<file path="config.mk">
export PLATFORM = asap7
export DESIGN_NAME = dac_stream_arbiter_flat
export DESIGN_NICKNAME = d
export VERILOG_FILES = /design/src/rtl/dac_stream_arbiter_if.sv /design/src/rtl/dac_stream_arbiter.sv /design/src/flat_wrapper.sv
export SDC_FILE = /design/constraint.sdc
export NUM_CORES = 1
export LEC_CHECK = 0
export BUFFER_PORTS_ARGS = -buffer_cell BUFx2_ASAP7_75t_R
export CAP_MARGIN = 5
export CORE_UTILIZATION = 37
export CORNER = BC
export DETAILED_ROUTE_END_ITERATION = 16
export PLACE_DENSITY_LB_ADDON = 0.25
export SYNTH_ARGS = -nofsm -noshare
export SYNTH_HDL_FRONTEND = slang
export SYNTH_SLANG_ARGS = --single-unit
</file>
<file path="constraint.sdc">
# times in ps, capacitances in fF
create_clock -name clk -period 233 [get_ports clk]
set_clock_uncertainty 20 [all_clocks]
set_input_delay 11.65 -clock clk [delete_from_list [all_inputs] [get_ports clk]]
set_output_delay 11.65 -clock clk [all_outputs]
set_load 1 [all_outputs]
</file>
<file path="src/rtl/dac_stream_arbiter_if.sv">
// Handshake bundle between the two per-channel sample sources and the arbiter,
// plus the merged channel-tagged stream toward the AD56x3 driver sink.
// master = source/sink side (sample producers + DAC driver), slave = arbiter side.
interface dac_stream_arbiter_if #(
    parameter int DATA_WIDTH = 14
);
    logic                  asiAValid;
    logic [DATA_WIDTH-1:0] asiAData;
    logic                  asiARdy;
    logic                  asiBValid;
    logic [DATA_WIDTH-1:0] asiBData;
    logic                  asiBRdy;
    logic                  asoValid;
    logic                  asoChannel;
    logic [DATA_WIDTH-1:0] asoData;
    logic                  asoRdy;

    modport master (
        output asiAValid, asiAData, asiBValid, asiBData, asoRdy,
        input  asiARdy, asiBRdy, asoValid, asoChannel, asoData
    );

    modport slave (
        input  asiAValid, asiAData, asiBValid, asiBData, asoRdy,
        output asiARdy, asiBRdy, asoValid, asoChannel, asoData
    );
endinterface

</file>
<file path="src/rtl/dac_stream_arbiter.sv">
// Purpose: merge channel A/B sample streams into one channel-tagged stream for the DAC driver.
// Latency: sample accepted on edge k into an empty FIFO appears on asoValid after edge k+1.
// Backpressure: per-channel FIFO absorbs asoRdy stalls; asiXRdy is registered and drops once full.
// Optional feature macro: DAC_ARB_PAIR_EN (strict A,B pair ordering instead of round-robin).
module dac_stream_arbiter #(
    parameter int DATA_WIDTH = 14,
    parameter int FIFO_DEPTH = 4
) (
    input logic           clk,
    input logic           reset,
    dac_stream_arbiter_if.slave bus
);
    localparam int PW = $clog2(FIFO_DEPTH);
    localparam int CW = PW + 1;
    localparam logic [CW-1:0] DEPTH_C = CW'(FIFO_DEPTH);

    // Index 0 = channel A, index 1 = channel B throughout.
    logic [1:0]            in_vld;
    logic [DATA_WIDTH-1:0] in_dat [2];
    logic [1:0]            in_rdy;
    logic [1:0]            push;
    logic [1:0]            pop;
    logic [1:0]            non_empty;
    logic [DATA_WIDTH-1:0] head [2];

    logic                  aso_valid;
    logic                  aso_channel;
    logic [DATA_WIDTH-1:0] aso_data;
    logic                  out_free;
    logic                  load;
    logic                  grant;

    assign in_vld    = {bus.asiBValid, bus.asiAValid};
    assign in_dat[0] = bus.asiAData;
    assign in_dat[1] = bus.asiBData;

    assign bus.asiARdy    = in_rdy[0];
    assign bus.asiBRdy    = in_rdy[1];
    assign bus.asoValid   = aso_valid;
    assign bus.asoChannel = aso_channel;
    assign bus.asoData    = aso_data;

    // The output register may take a new word when empty or when its word leaves this edge.
    assign out_free = !aso_valid || bus.asoRdy;
    assign pop      = load ? (grant ? 2'b10 : 2'b01) : 2'b00;

    for (genvar ch = 0; ch < 2; ch++) begin : g_fifo
        logic [PW-1:0]         wr_ptr;
        logic [PW-1:0]         rd_ptr;
        logic [CW-1:0]         cnt;
        logic [CW-1:0]         cnt_next;
        logic                  rdy_q;
        logic [DATA_WIDTH-1:0] mem [FIFO_DEPTH];

        // Ready is registered, so a write is only taken when it was high before the edge.
        assign push[ch]      = in_vld[ch] && rdy_q;
        assign cnt_next      = cnt + CW'(push[ch]) - CW'(pop[ch]);
        assign in_rdy[ch]    = rdy_q;
        assign non_empty[ch] = (cnt != '0);
        assign head[ch]      = mem[rd_ptr];

        // Pointers wrap naturally since the depth is a power of two.
        always_ff @(posedge clk or negedge reset) begin
            if (!reset) begin
                wr_ptr <= '0;
                rd_ptr <= '0;
                cnt    <= '0;
                rdy_q  <= 1'b0;
            end else begin
                if (push[ch]) wr_ptr <= wr_ptr + PW'(1);
                if (pop[ch])  rd_ptr <= rd_ptr + PW'(1);
                cnt   <= cnt_next;
                rdy_q <= (cnt_next < DEPTH_C);
            end
        end

        // Sample storage needs no reset; occupancy is tracked by cnt alone.
        always_ff @(posedge clk) begin
            if (push[ch]) mem[wr_ptr] <= in_dat[ch];
        end
    end

`ifdef DAC_ARB_PAIR_EN
    typedef enum logic {PAIR_A, PAIR_B} pair_state_t;
    pair_state_t state;
    pair_state_t state_next;

    // Pair sequencer state register.
    always_ff @(posedge clk or negedge reset) begin
        if (!reset) state <= PAIR_A;
        else        state <= state_next;
    end

    // Start a pair only when both channels have a sample, then always finish it with B.
    always_comb begin
        state_next = state;
        load       = 1'b0;
        grant      = 1'b0;
        if (out_free) begin
            case (state)
                PAIR_A: begin
                    if (non_empty[0] && non_empty[1]) begin
                        load       = 1'b1;
                        grant      = 1'b0;
                        state_next = PAIR_B;
                    end
                end
                PAIR_B: begin
                    if (non_empty[1]) begin
                        load       = 1'b1;
                        grant      = 1'b1;
                        state_next = PAIR_A;
                    end
                end
                default: state_next = PAIR_A;
            endcase
        end
    end
`else
    logic last_grant;

    // Round-robin pick: alternate when both have data, otherwise take whichever has data.
    always_comb begin
        load  = out_free && (non_empty[0] || non_empty[1]);
        grant = 1'b0;
        if (non_empty[0] && non_empty[1]) grant = !last_grant;
        else                              grant = non_empty[1];
    end

    // Remember the last channel loaded; starts at B so A wins the first tie.
    always_ff @(posedge clk or negedge reset) begin
        if (!reset)    last_grant <= 1'b1;
        else if (load) last_grant <= grant;
    end
`endif

    // Output register: reload when free, otherwise hold bit-stable for the driver.
    always_ff @(posedge clk or negedge reset) begin
        if (!reset) begin
            aso_valid   <= 1'b0;
            aso_channel <= 1'b0;
            aso_data    <= '0;
        end else if (out_free) begin
            aso_valid <= load;
            if (load) begin
                aso_channel <= grant;
                aso_data    <= head[grant];
            end
        end
    end
endmodule

</file>
<file path="src/flat_wrapper.sv">
// flat-port wrapper written by rule: the top's interface ports become plain ports
module dac_stream_arbiter_flat 
#(
    parameter int DATA_WIDTH = 14,
    parameter int FIFO_DEPTH = 4
)
  (clk, reset, bus_asiAValid, bus_asiAData, bus_asiBValid, bus_asiBData, bus_asoRdy, bus_asiARdy, bus_asiBRdy, bus_asoValid, bus_asoChannel, bus_asoData);
  dac_stream_arbiter_if #(.DATA_WIDTH(DATA_WIDTH)) bus_i ();
  input logic clk;
  input logic reset;
  input wire logic [$bits(bus_i.asiAValid)-1:0] bus_asiAValid;
  input wire logic [$bits(bus_i.asiAData)-1:0] bus_asiAData;
  input wire logic [$bits(bus_i.asiBValid)-1:0] bus_asiBValid;
  input wire logic [$bits(bus_i.asiBData)-1:0] bus_asiBData;
  input wire logic [$bits(bus_i.asoRdy)-1:0] bus_asoRdy;
  output wire logic [$bits(bus_i.asiARdy)-1:0] bus_asiARdy;
  output wire logic [$bits(bus_i.asiBRdy)-1:0] bus_asiBRdy;
  output wire logic [$bits(bus_i.asoValid)-1:0] bus_asoValid;
  output wire logic [$bits(bus_i.asoChannel)-1:0] bus_asoChannel;
  output wire logic [$bits(bus_i.asoData)-1:0] bus_asoData;
  assign bus_i.asiAValid = bus_asiAValid;
  assign bus_i.asiAData = bus_asiAData;
  assign bus_i.asiBValid = bus_asiBValid;
  assign bus_i.asiBData = bus_asiBData;
  assign bus_i.asoRdy = bus_asoRdy;
  assign bus_asiARdy = bus_i.asiARdy;
  assign bus_asiBRdy = bus_i.asiBRdy;
  assign bus_asoValid = bus_i.asoValid;
  assign bus_asoChannel = bus_i.asoChannel;
  assign bus_asoData = bus_i.asoData;
  dac_stream_arbiter #(.DATA_WIDTH(DATA_WIDTH), .FIFO_DEPTH(FIFO_DEPTH)) u_core (.clk(clk), .reset(reset), .bus(bus_i));
endmodule
</file>
# Word level (Yosys, flattened, before mapping)
# Memories as Yosys holds them, arrays and structs flattened.
# Cells that the tools add are included.
# totals
in_bits	33
memories	2
ramBits	112
elab_cells	47
output_inout_bits	18
register_bits	33
# classes
addsub	8
bitwise_logic	1
reduce_logical	11
order_cmp	3
mux	10
# mem_list
name	depth	word_bits	read_ports	rd_clocked_by_memory_dff	wr	line_no	text
u_core.g_fifo[0].mem	4	14	1	0	1	dac_stream_arbiter.sv:53	logic [DATA_WIDTH-1:0] mem [FIFO_DEPTH];
u_core.g_fifo[1].mem	4	14	1	0	1	dac_stream_arbiter.sv:53	
# ops
operator	n
14-bit two-way mux	3
2-bit by 1-bit adder with 2-bit output, second input constant	4
3-bit by 1-bit adder with 3-bit output	2
3-bit less-than comparator, second input constant	2
3-bit nonzero test	2
3-bit by 1-bit subtractor with 3-bit output	2
1-bit two-way mux	5
1-bit logical AND	4
2-bit two-way mux	2
2-bit greater-or-equal comparator, second input constant	1
1-bit logical NOT	2
1-bit logical OR	2
1-bit inverter with 2-bit output	1
2-bit AND reduction	1

# Logic depth before layout (Yosys ltp)
# Gate-level depths: netlist of run 1.
# depth
depth_word	7
ltp_mapped	9
ltp_nobuf	8

# Least setup slack after synthesis of run 1
# Ideal clock, no wire load.
# synth_timing
path_kind	flip-flop to flip-flop
from	reg u_core.g_fifo[0].cnt[1]
to	reg u_core.g_fifo[1].rdy_q, in the netlist u_core.bus.asiBRdy
setup_slack_ps	-35.6
stages_incl_launch_ff	10
t_required_ps	198.3
synth_period_minus_slack_ps	268.6
arrival_ps	234.0
n_path_buf	1
setup_ps	14.7
path_cell_list	DFFASRHQNx1 AND3x2 OA211x2 BUFx6f XOR2x2 NOR2x1 FAx1 XNOR2x2 XNOR2x2 INVx1
# synth_between
elab_chain_len	7
word_cells_on_any_way	9
classes_between	1 x add/sub; 1 x order compare; 3 x mux; 4 x reduce/logical
# synth_rtl
element	line_no	text
start, declared	dac_stream_arbiter.sv:50	logic [CW-1:0] cnt;
start signal, assigned	dac_stream_arbiter.sv:72	cnt <= cnt_next;
3-bit nonzero test *	dac_stream_arbiter.sv:59	assign non_empty[ch] = (cnt != '0);
1-bit logical AND	dac_stream_arbiter.sv:126	if (non_empty[0] && non_empty[1]) grant = !last_grant;
1-bit two-way mux	dac_stream_arbiter.sv:126	
2-bit two-way mux	dac_stream_arbiter.sv:45	assign pop = load ? (grant ? 2'b10 : 2'b01) : 2'b00;
2-bit two-way mux *	dac_stream_arbiter.sv:45	
3-bit by 1-bit subtractor with 3-bit output *	dac_stream_arbiter.sv:57	assign cnt_next = cnt + CW'(push[ch]) - CW'(pop[ch]);
via u_core.g_fifo[1].cnt_next[2]	dac_stream_arbiter.sv:51	logic [CW-1:0] cnt_next;
3-bit less-than comparator *	dac_stream_arbiter.sv:73	rdy_q <= (cnt_next < DEPTH_C);
end signal, assigned	dac_stream_arbiter.sv:73	
end, declared	dac_stream_arbiter.sv:52	logic rdy_q;
# Mark *: on every way through the listed nets, which the timed path passes. The rest lies on a longest branch.
# A chain may end at the register's enable or synchronous reset.

# Final worst setup path of run 1
# layout_timing
from	reg u_core.g_fifo[0].cnt[0]
to	reg u_core.g_fifo[1].rdy_q, in the netlist u_core.bus.asiBRdy
# The elaborated chain is that of the path after synthesis.

==> results of run 1 <==
-- per-layer routing --
layer / share of wire, % / vias up / routed length (µm) / global-route usage (%)
M7: 0 / - / 0 / 0
M6: 0 / 0 / 0 / 0
M5: 2.1 / 0 / 38 / 1.806
M4: 7.1 / 38 / 131 / 2.216
M3: 50 / 245 / 919 / 14.55
M2: 41 / 3727 / 754 / 16.48
M1: - / 2780 / - / -
-- metrics by stage --
stage	setup slack, ps	instances	power, W	utilization [%]	TNS [ps]
floorplan	-33.59	715	0.004333	-	-81.31
global placement	-7.579	871	0.004639	40.53	-7.579
detailed placement	-9.662	871	0.004677	40.53	-12.48
CTS	-9.013	1088	0.005991	48.41	-12.21
global route	-13.86	1092	0.006170	48.53	-43.36
finish	-9.463	1092	0.005969	48.53	-16.71
-- power breakdown --
part	leakage, nW	internal, W	switching (W)
clock network	6.16	0.000738	0.000396
logic	45.4	0.00155	0.00115
registers	20.2	0.00178	0.000349
-- worst paths after layout --
kind / startpoint / end / slack [ps] / cells past startpoint
max in group asynchronous: reset / u_core.last_grant$_DFFE_PN1P_ / 135 / 6
min: reset / u_core.g_fifo[1].wr_ptr[1]$_DFFE_PN0P_ / 0.8 / 6
min reg2reg: u_core.g_fifo[1].mem[1][10]$_DFFE_PP_ / u_core.g_fifo[1].mem[1][10]$_DFFE_PP_ / 24 / 2
max reg2reg: u_core.g_fifo[0].cnt[0]$_DFF_PN0_ / u_core.bus.asiBRdy$_DFF_PN0_ / -9 / 8
min in group clk: bus_asiBData[9] / u_core.g_fifo[1].mem[3][9]$_DFFE_PP_ / 5 / 7
max: u_core.g_fifo[0].cnt[0]$_DFF_PN0_ / u_core.bus.asiBRdy$_DFF_PN0_ / -9 / 8
-- sequential cells by signal (all words and copies together) (netlist names) --
signal	cells
u_core.g_fifo.wr_ptr	4
u_core.bus.asiBRdy	1
u_core.bus.asoData	14
u_core.bus.asoChannel	1
u_core.g_fifo.mem	112
u_core.bus.asoValid	1
u_core.last_grant	1
u_core.bus.asiARdy	1
u_core.g_fifo.rd_ptr	4
u_core.g_fifo.cnt	6
-- cell type report --
| class | count | area [µm²] | area share [%] |
|---|---|---|---|
| Sequential cell | 145 | 45.17 | 36.55 |
| Multi-Input combinational cell | 429 | 43.70 | 35.36 |
| Timing Repair Buffer | 271 | 20.48 | 16.58 |
| Clock buffer | 26 | 5.919 | 4.791 |
| Tap cell | 118 | 3.441 | 2.785 |
| Inverter | 64 | 2.858 | 2.313 |
| Tie cell | 33 | 1.443 | 1.168 |
| Clock inverter | 6 | 0.5540 | 0.4484 |
-- timing repair --
item                       CTS  global route
setup buffers                2             0
resized for setup            2             1
hold endpoints to repair   172             3
hold buffers               183             4
setup endpoints to repair    3             5
gates cloned                 0             0
pin swaps                    3             4
-- logic make-up (layout without fill, tap and decap cells) --
group / after synthesis / after routing
AO/OA/AOI/OAI: 215 / 215
XOR/XNOR: 16 / 16
adder cells (fa/ha/maj): 2 / 2
buffers and inverters: 108 / 367
flip-flops: 145 / 145
other: 1 / 33
AND/OR/NAND/NOR: 196 / 196
-- cell usage in the layout, fill, tap and decap left out, drive strengths merged --
cell type / instances
FA: 2
BUF: 297
NOR2: 32
AO21: 57
NAND3: 1
OR3: 1
OA21: 85
OR2: 27
AO222: 13
AND2: 3
INV: 70
AO31: 1
AND4: 2
OR4: 7
NAND2: 118
XOR2: 4
OAI21: 26
XNOR2: 12
OA211: 31
DFFHQN: 112
TIEHI: 33
AND3: 5
AOI211: 1
DFFASRHQN: 33
AOI21: 1
-- Yosys cell counts (all sizes together) --
| cell type | n |
|---|---|
| NAND2 | 118 |
| DFFHQN | 112 |
| OA21 | 85 |
| INV | 64 |
| AO21 | 57 |
| BUF | 44 |
| DFFASRHQN | 33 |
| NOR2 | 32 |
| OA211 | 31 |
| OR2 | 27 |
| OAI21 | 26 |
| AO222 | 13 |
| XNOR2 | 12 |
| OR4 | 7 |
| AND3 | 5 |
| XOR2 | 4 |
| AND2 | 3 |
| AND4 | 2 |
| FA | 2 |
| AO31 | 1 |
| AOI211 | 1 |
| AOI21 | 1 |
| NAND3 | 1 |
| OR3 | 1 |
| TIEHI | 1 |
-- critical path, stage by stage (launching register included) --
cell	delay (ps)
DFFASRHQNx1	45
AND3x4	25
OA211x2	25
XOR2x2	27
NOR2x1	11
FAx1	19
XNOR2x2	25
XNOR2x2	26
INVx2	5
==> flow_summary.json, run 1 <==
{
  "status": "finished with violations",
  "violations": "setup timing",
  "fp.dieH_um": 18.06,
  "synth_compound_area_share_pct": 24.21,
  "hold_class": "input port to asynchronous set/reset pin",
  "drtIter0Drc": 107,
  "synth.distinct_cells": 31,
  "wire_per_inst_um": 1.688,
  "fin_hold_ws_ps": 0.7728,
  "fin_ws_ps": -9.463,
  "gp_congestion": 0.5393,
  "max_cap_viol_count": 0,
  "synthToLayoutAreaGrowth_pct": 29.45,
  "n_antenna_cell": 0,
  "initial_utilization_pct": 37.49,
  "synthesis.area_um2": 95.46,
  "clk_pin_slew_ps": 12,
  "required_ps": 261,
  "insertion_delay_ps": 63,
  "yosys_warnings": 1,
  "worst_ir_drop_vdd_v": 0.01301,
  "synth_xor_area_share_pct": 2.704,
  "crit_fanout": 2,
  "synthCells": 683,
  "grt_pass1_vias": 6527,
  "cp.arrival_ps": 270,
  "ys_seq_area_share_pct": 47.32,
  "clockRootBuffer": "BUFx4",
  "grt_usage_pct": 7.181,
  "drv_slew": 0,
  "port_buffers": 50,
  "tritoncts": "done",
  "synth_comb_area_leader": "compound AO/OA/AOI/OAI gates",
  "yosys.area.top_type": "DFFHQNx1",
  "tightest_slew_ps": 120.7,
  "clock_sinks": 145,
  "routed_wl_um": 1843,
  "layout.nets": 996,
  "power_density_nw_per_um2": 48310,
  "finalCritPeriodShare_pct": 104.1,
  "fp.dieW_um": 18.06,
  "relSlewSlack_pct": 62.29,
  "cellLeakagePower_nw": 71.77,
  "drcViolationCount": 0,
  "antenna_left": 0,
  "fin_crit_ps": 242.5,
  "row_count": 59,
  "worstSetupPathType": "flip-flop to flip-flop",
  "clock.fmax_mhz": 4124,
  "layout-drive-gt1-share_pct": 49.69,
  "postPlaceCellArea_um2": 103.2,
  "core-area_um2": 254.6,
  "viasPerCell": 6.218,
  "clockBufferDepth": 2,
  "io-pin-count": 51,
  "grt_overflow": 0,
  "grt_setup_unrepaired": "yes",
  "setup_viol": 3,
  "vias": 6790,
  "synthAdderAreaFrac_pct": 0.4277,
  "first_pass_iters": 3,
  "grt_pass1_wl_um": 3063,
  "synth_top_area_share_pct": 34.21,
  "syn_avg_cell_area_um2": 0.1398,
  "cts_buffers": 17,
  "n_fill_cell": 1292,
  "htreeDepth": 4,
  "hpwl_um": 1210,
  "synth-simple-area-share_pct": 18.33,
  "worstSetupEndpointType": "flip-flop",
  "yosys-top-cells-area": "DFFHQNx1 (34%), DFFASRHQNx1 (13%), NAND2x1 (11%)",
  "design_area_um2": 123.6,
  "grt_max_degree": 34,
  "die_area_um2": 326.2,
  "cp-start-kind": "flip-flop",
  "synth-seq-cells": 145,
  "hold_viol_final": 0
}
No activity file was read; power rests on OpenSTA's default activity.
==> run 2, diff against run 1 <==
CORE_ASPECT_RATIO = 1.5   (was unset)
==> flow_summary.json, run 2 (same netlist as run 1, synthesis figures left out) <==
{
  "status": "finished with violations",
  "violations": "setup timing",
  "grt_pass1_vias": 6772,
  "fin_ws_ps": -10.37,
  "viasPerCell": 6.032,
  "io-pin-count": 51,
  "drcViolationCount": 0,
  "design_area_um2": 123.6,
  "top_register": "u_core.g_fifo.mem",
  "worst_ir_drop_vdd_v": 0.008472,
  "m3_length_um": 1014,
  "core-area_um2": 254.0,
  "drv_slew": 0,
  "relSlewSlack_pct": 64.48,
  "fp.dieW_um": 15.11,
  "clock.fmax_mhz": 4109,
  "grt_usage_pct": 7.303,
  "reg2reg_from": "u_core.g_fifo[0].cnt[0]$_DFF_PN0_",
  "gp_congestion": 0.5469,
  "fin_crit_ps": 243.4,
  "hold_class": "input port to asynchronous set/reset pin",
  "utilization_pct": 48.67,
  "htreeDepth": 4,
  "antenna_left": 0,
  "cp.arrival_ps": 270,
  "fin_cells": 1122,
  "required_ps": 260,
  "cellLeakagePower_nw": 71.35,
  "drtIter0Drc": 95,
  "reg2reg_depth": 8,
  "cts_buffers": 17,
  "vias": 6768,
  "max_cap_viol_count": 0,
  "row_count": 72,
  "worstSetupEndpointType": "flip-flop",
  "layout.nets": 1000,
  "wire_per_inst_um": 1.660,
  "power_density_nw_per_um2": 46910,
  "initial_utilization_pct": 37.57,
  "tightest_slew_ps": 113.7,
  "routed_wl_um": 1863,
  "first_pass_iters": 6,
  "crit_fanout": 2,
  "routedLengthm2_um": 693,
  "grt_pass1_wl_um": 3132,
  "insertion_delay_ps": 63,
  "n_fill_cell": 1341,
  "mostFrequentLayoutCell": "BUFx2",
  "wl_m4_um": 101,
  "grt_max_degree": 34,
  "clock_sinks": 145,
  "hpwl_um": 1261,
  "pre_cts_slack_ps": -8.514,
  "grt_overflow": 0,
  "clk_pin_slew_ps": 11,
  "n_antenna_cell": 0,
  "die_area_um2": 327.5,
  "largest_reg_flops": 112,
  "layout-drive-gt1-share_pct": 49.80,
  "layout_common_cells": "BUFx2 (240), NAND2x1 (118), DFFHQNx1 (112)",
  "worstSetupPathType": "flip-flop to flip-flop",
  "hold_viol_final": 0,
  "tritoncts": "done",
  "clockBufferDepth": 2,
  "fp.dieH_um": 21.67,
  "synthToLayoutAreaGrowth_pct": 29.52,
  "r2r-end": "u_core.bus.asiBRdy$_DFF_PN0_",
  "clockRootBuffer": "BUFx4",
  "finalCritPeriodShare_pct": 104.4,
  "postPlaceCellArea_um2": 104.2,
  "cp-start-kind": "flip-flop",
  "rrSetupSlack_ps": -10,
  "maxUsedRoutingLayer": "M5",
  "setup_viol": 3,
  "grt_setup_unrepaired": "yes",
  "port_buffers": 50,
  "placedCellCount": 898
}
[run 2: cell types whose count changed in the layout (fill, tap and decap cells not counted), sizes merged]
cell / previous run / this run
BUF: 297 / 300
INV: 70 / 71
[run 2: power breakdown]
group / internal [W] / switching (W)
clock: 0.000577 / 0.000382
sequential: 0.00178 / 0.000349
combinational: 0.00157 / 0.00115
[run 2: worst max-delay path, cell delays in order (launching register included)]
cell	delay [ps]
DFFASRHQNx1	44
AND3x4	25
OA211x2	24
XOR2x2	27
NOR2x1	10
FAx1	19
XNOR2x2	26
XNOR2x2	27
INVx2	6
[run 2: worst max-delay path by stage]
stage	from	end	cells past startpoint
after CTS	u_core.g_fifo[0].cnt[0]$_DFF_PN0_	u_core.bus.asiBRdy$_DFF_PN0_	8
after detailed placement	u_core.g_fifo[0].cnt[2]$_DFF_PN0_	u_core.bus.asiBRdy$_DFF_PN0_	8
final	u_core.g_fifo[0].cnt[0]$_DFF_PN0_	u_core.bus.asiBRdy$_DFF_PN0_	8
after floorplan	u_core.g_fifo[0].cnt[1]$_DFF_PN0_	u_core.bus.asiBRdy$_DFF_PN0_	9
after global placement	u_core.g_fifo[1].cnt[2]$_DFF_PN0_	u_core.bus.asiBRdy$_DFF_PN0_	8
after global routing	u_core.g_fifo[0].cnt[0]$_DFF_PN0_	u_core.bus.asiBRdy$_DFF_PN0_	8
[run 2: metal layers]
| layer | vias to the layer above | track usage [%] |
|---|---|---|
| M1 | 2787 | - |
| M3 | 193 | 16.06 |
| M4 | 51 | 2.020 |
| M5 | 0 | 2.180 |
| M6 | 0 | 0 |
| M2 | 3737 | 15.00 |
| M7 | - | 0 |
[run 2: final cells by class]
class | instances | area (µm²) | area share [%]
clock buffers | 25 | 4.768 | 3.856
clock inverters | 7 | 0.5395 | 0.4363
inverters | 64 | 2.858 | 2.311
multi-input cells | 429 | 43.70 | 35.34
flip-flops and latches | 145 | 45.17 | 36.53
well taps | 144 | 4.199 | 3.396
tie cells | 33 | 1.443 | 1.167
repair buffers | 275 | 20.97 | 16.96
[run 2: metrics by stage]
stage	hold WS, ps	power [W]	setup TNS, ps
2_1_floorplan	-34.14	0.004333	-81.31
3_3_place_gp	10.99	0.004631	-1.412
3_5_place_dp	11.54	0.004668	-8.567
4_1_cts	0.8175	0.005825	-20.59
5_1_grt	2.814	0.006012	-33.27
6_report	2.462	0.005800	-18.80
[run 2: repair_timing]
item | 4_1_cts | 5_1_grt
setup buffers | 4 | 0
pin swaps | 8 | 1
gates cloned | 0 | 0
hold endpoints to repair | 173 | 0
gates resized for setup | 1 | 1
setup endpoints to repair | 3 | 4
hold buffers | 188 | 0
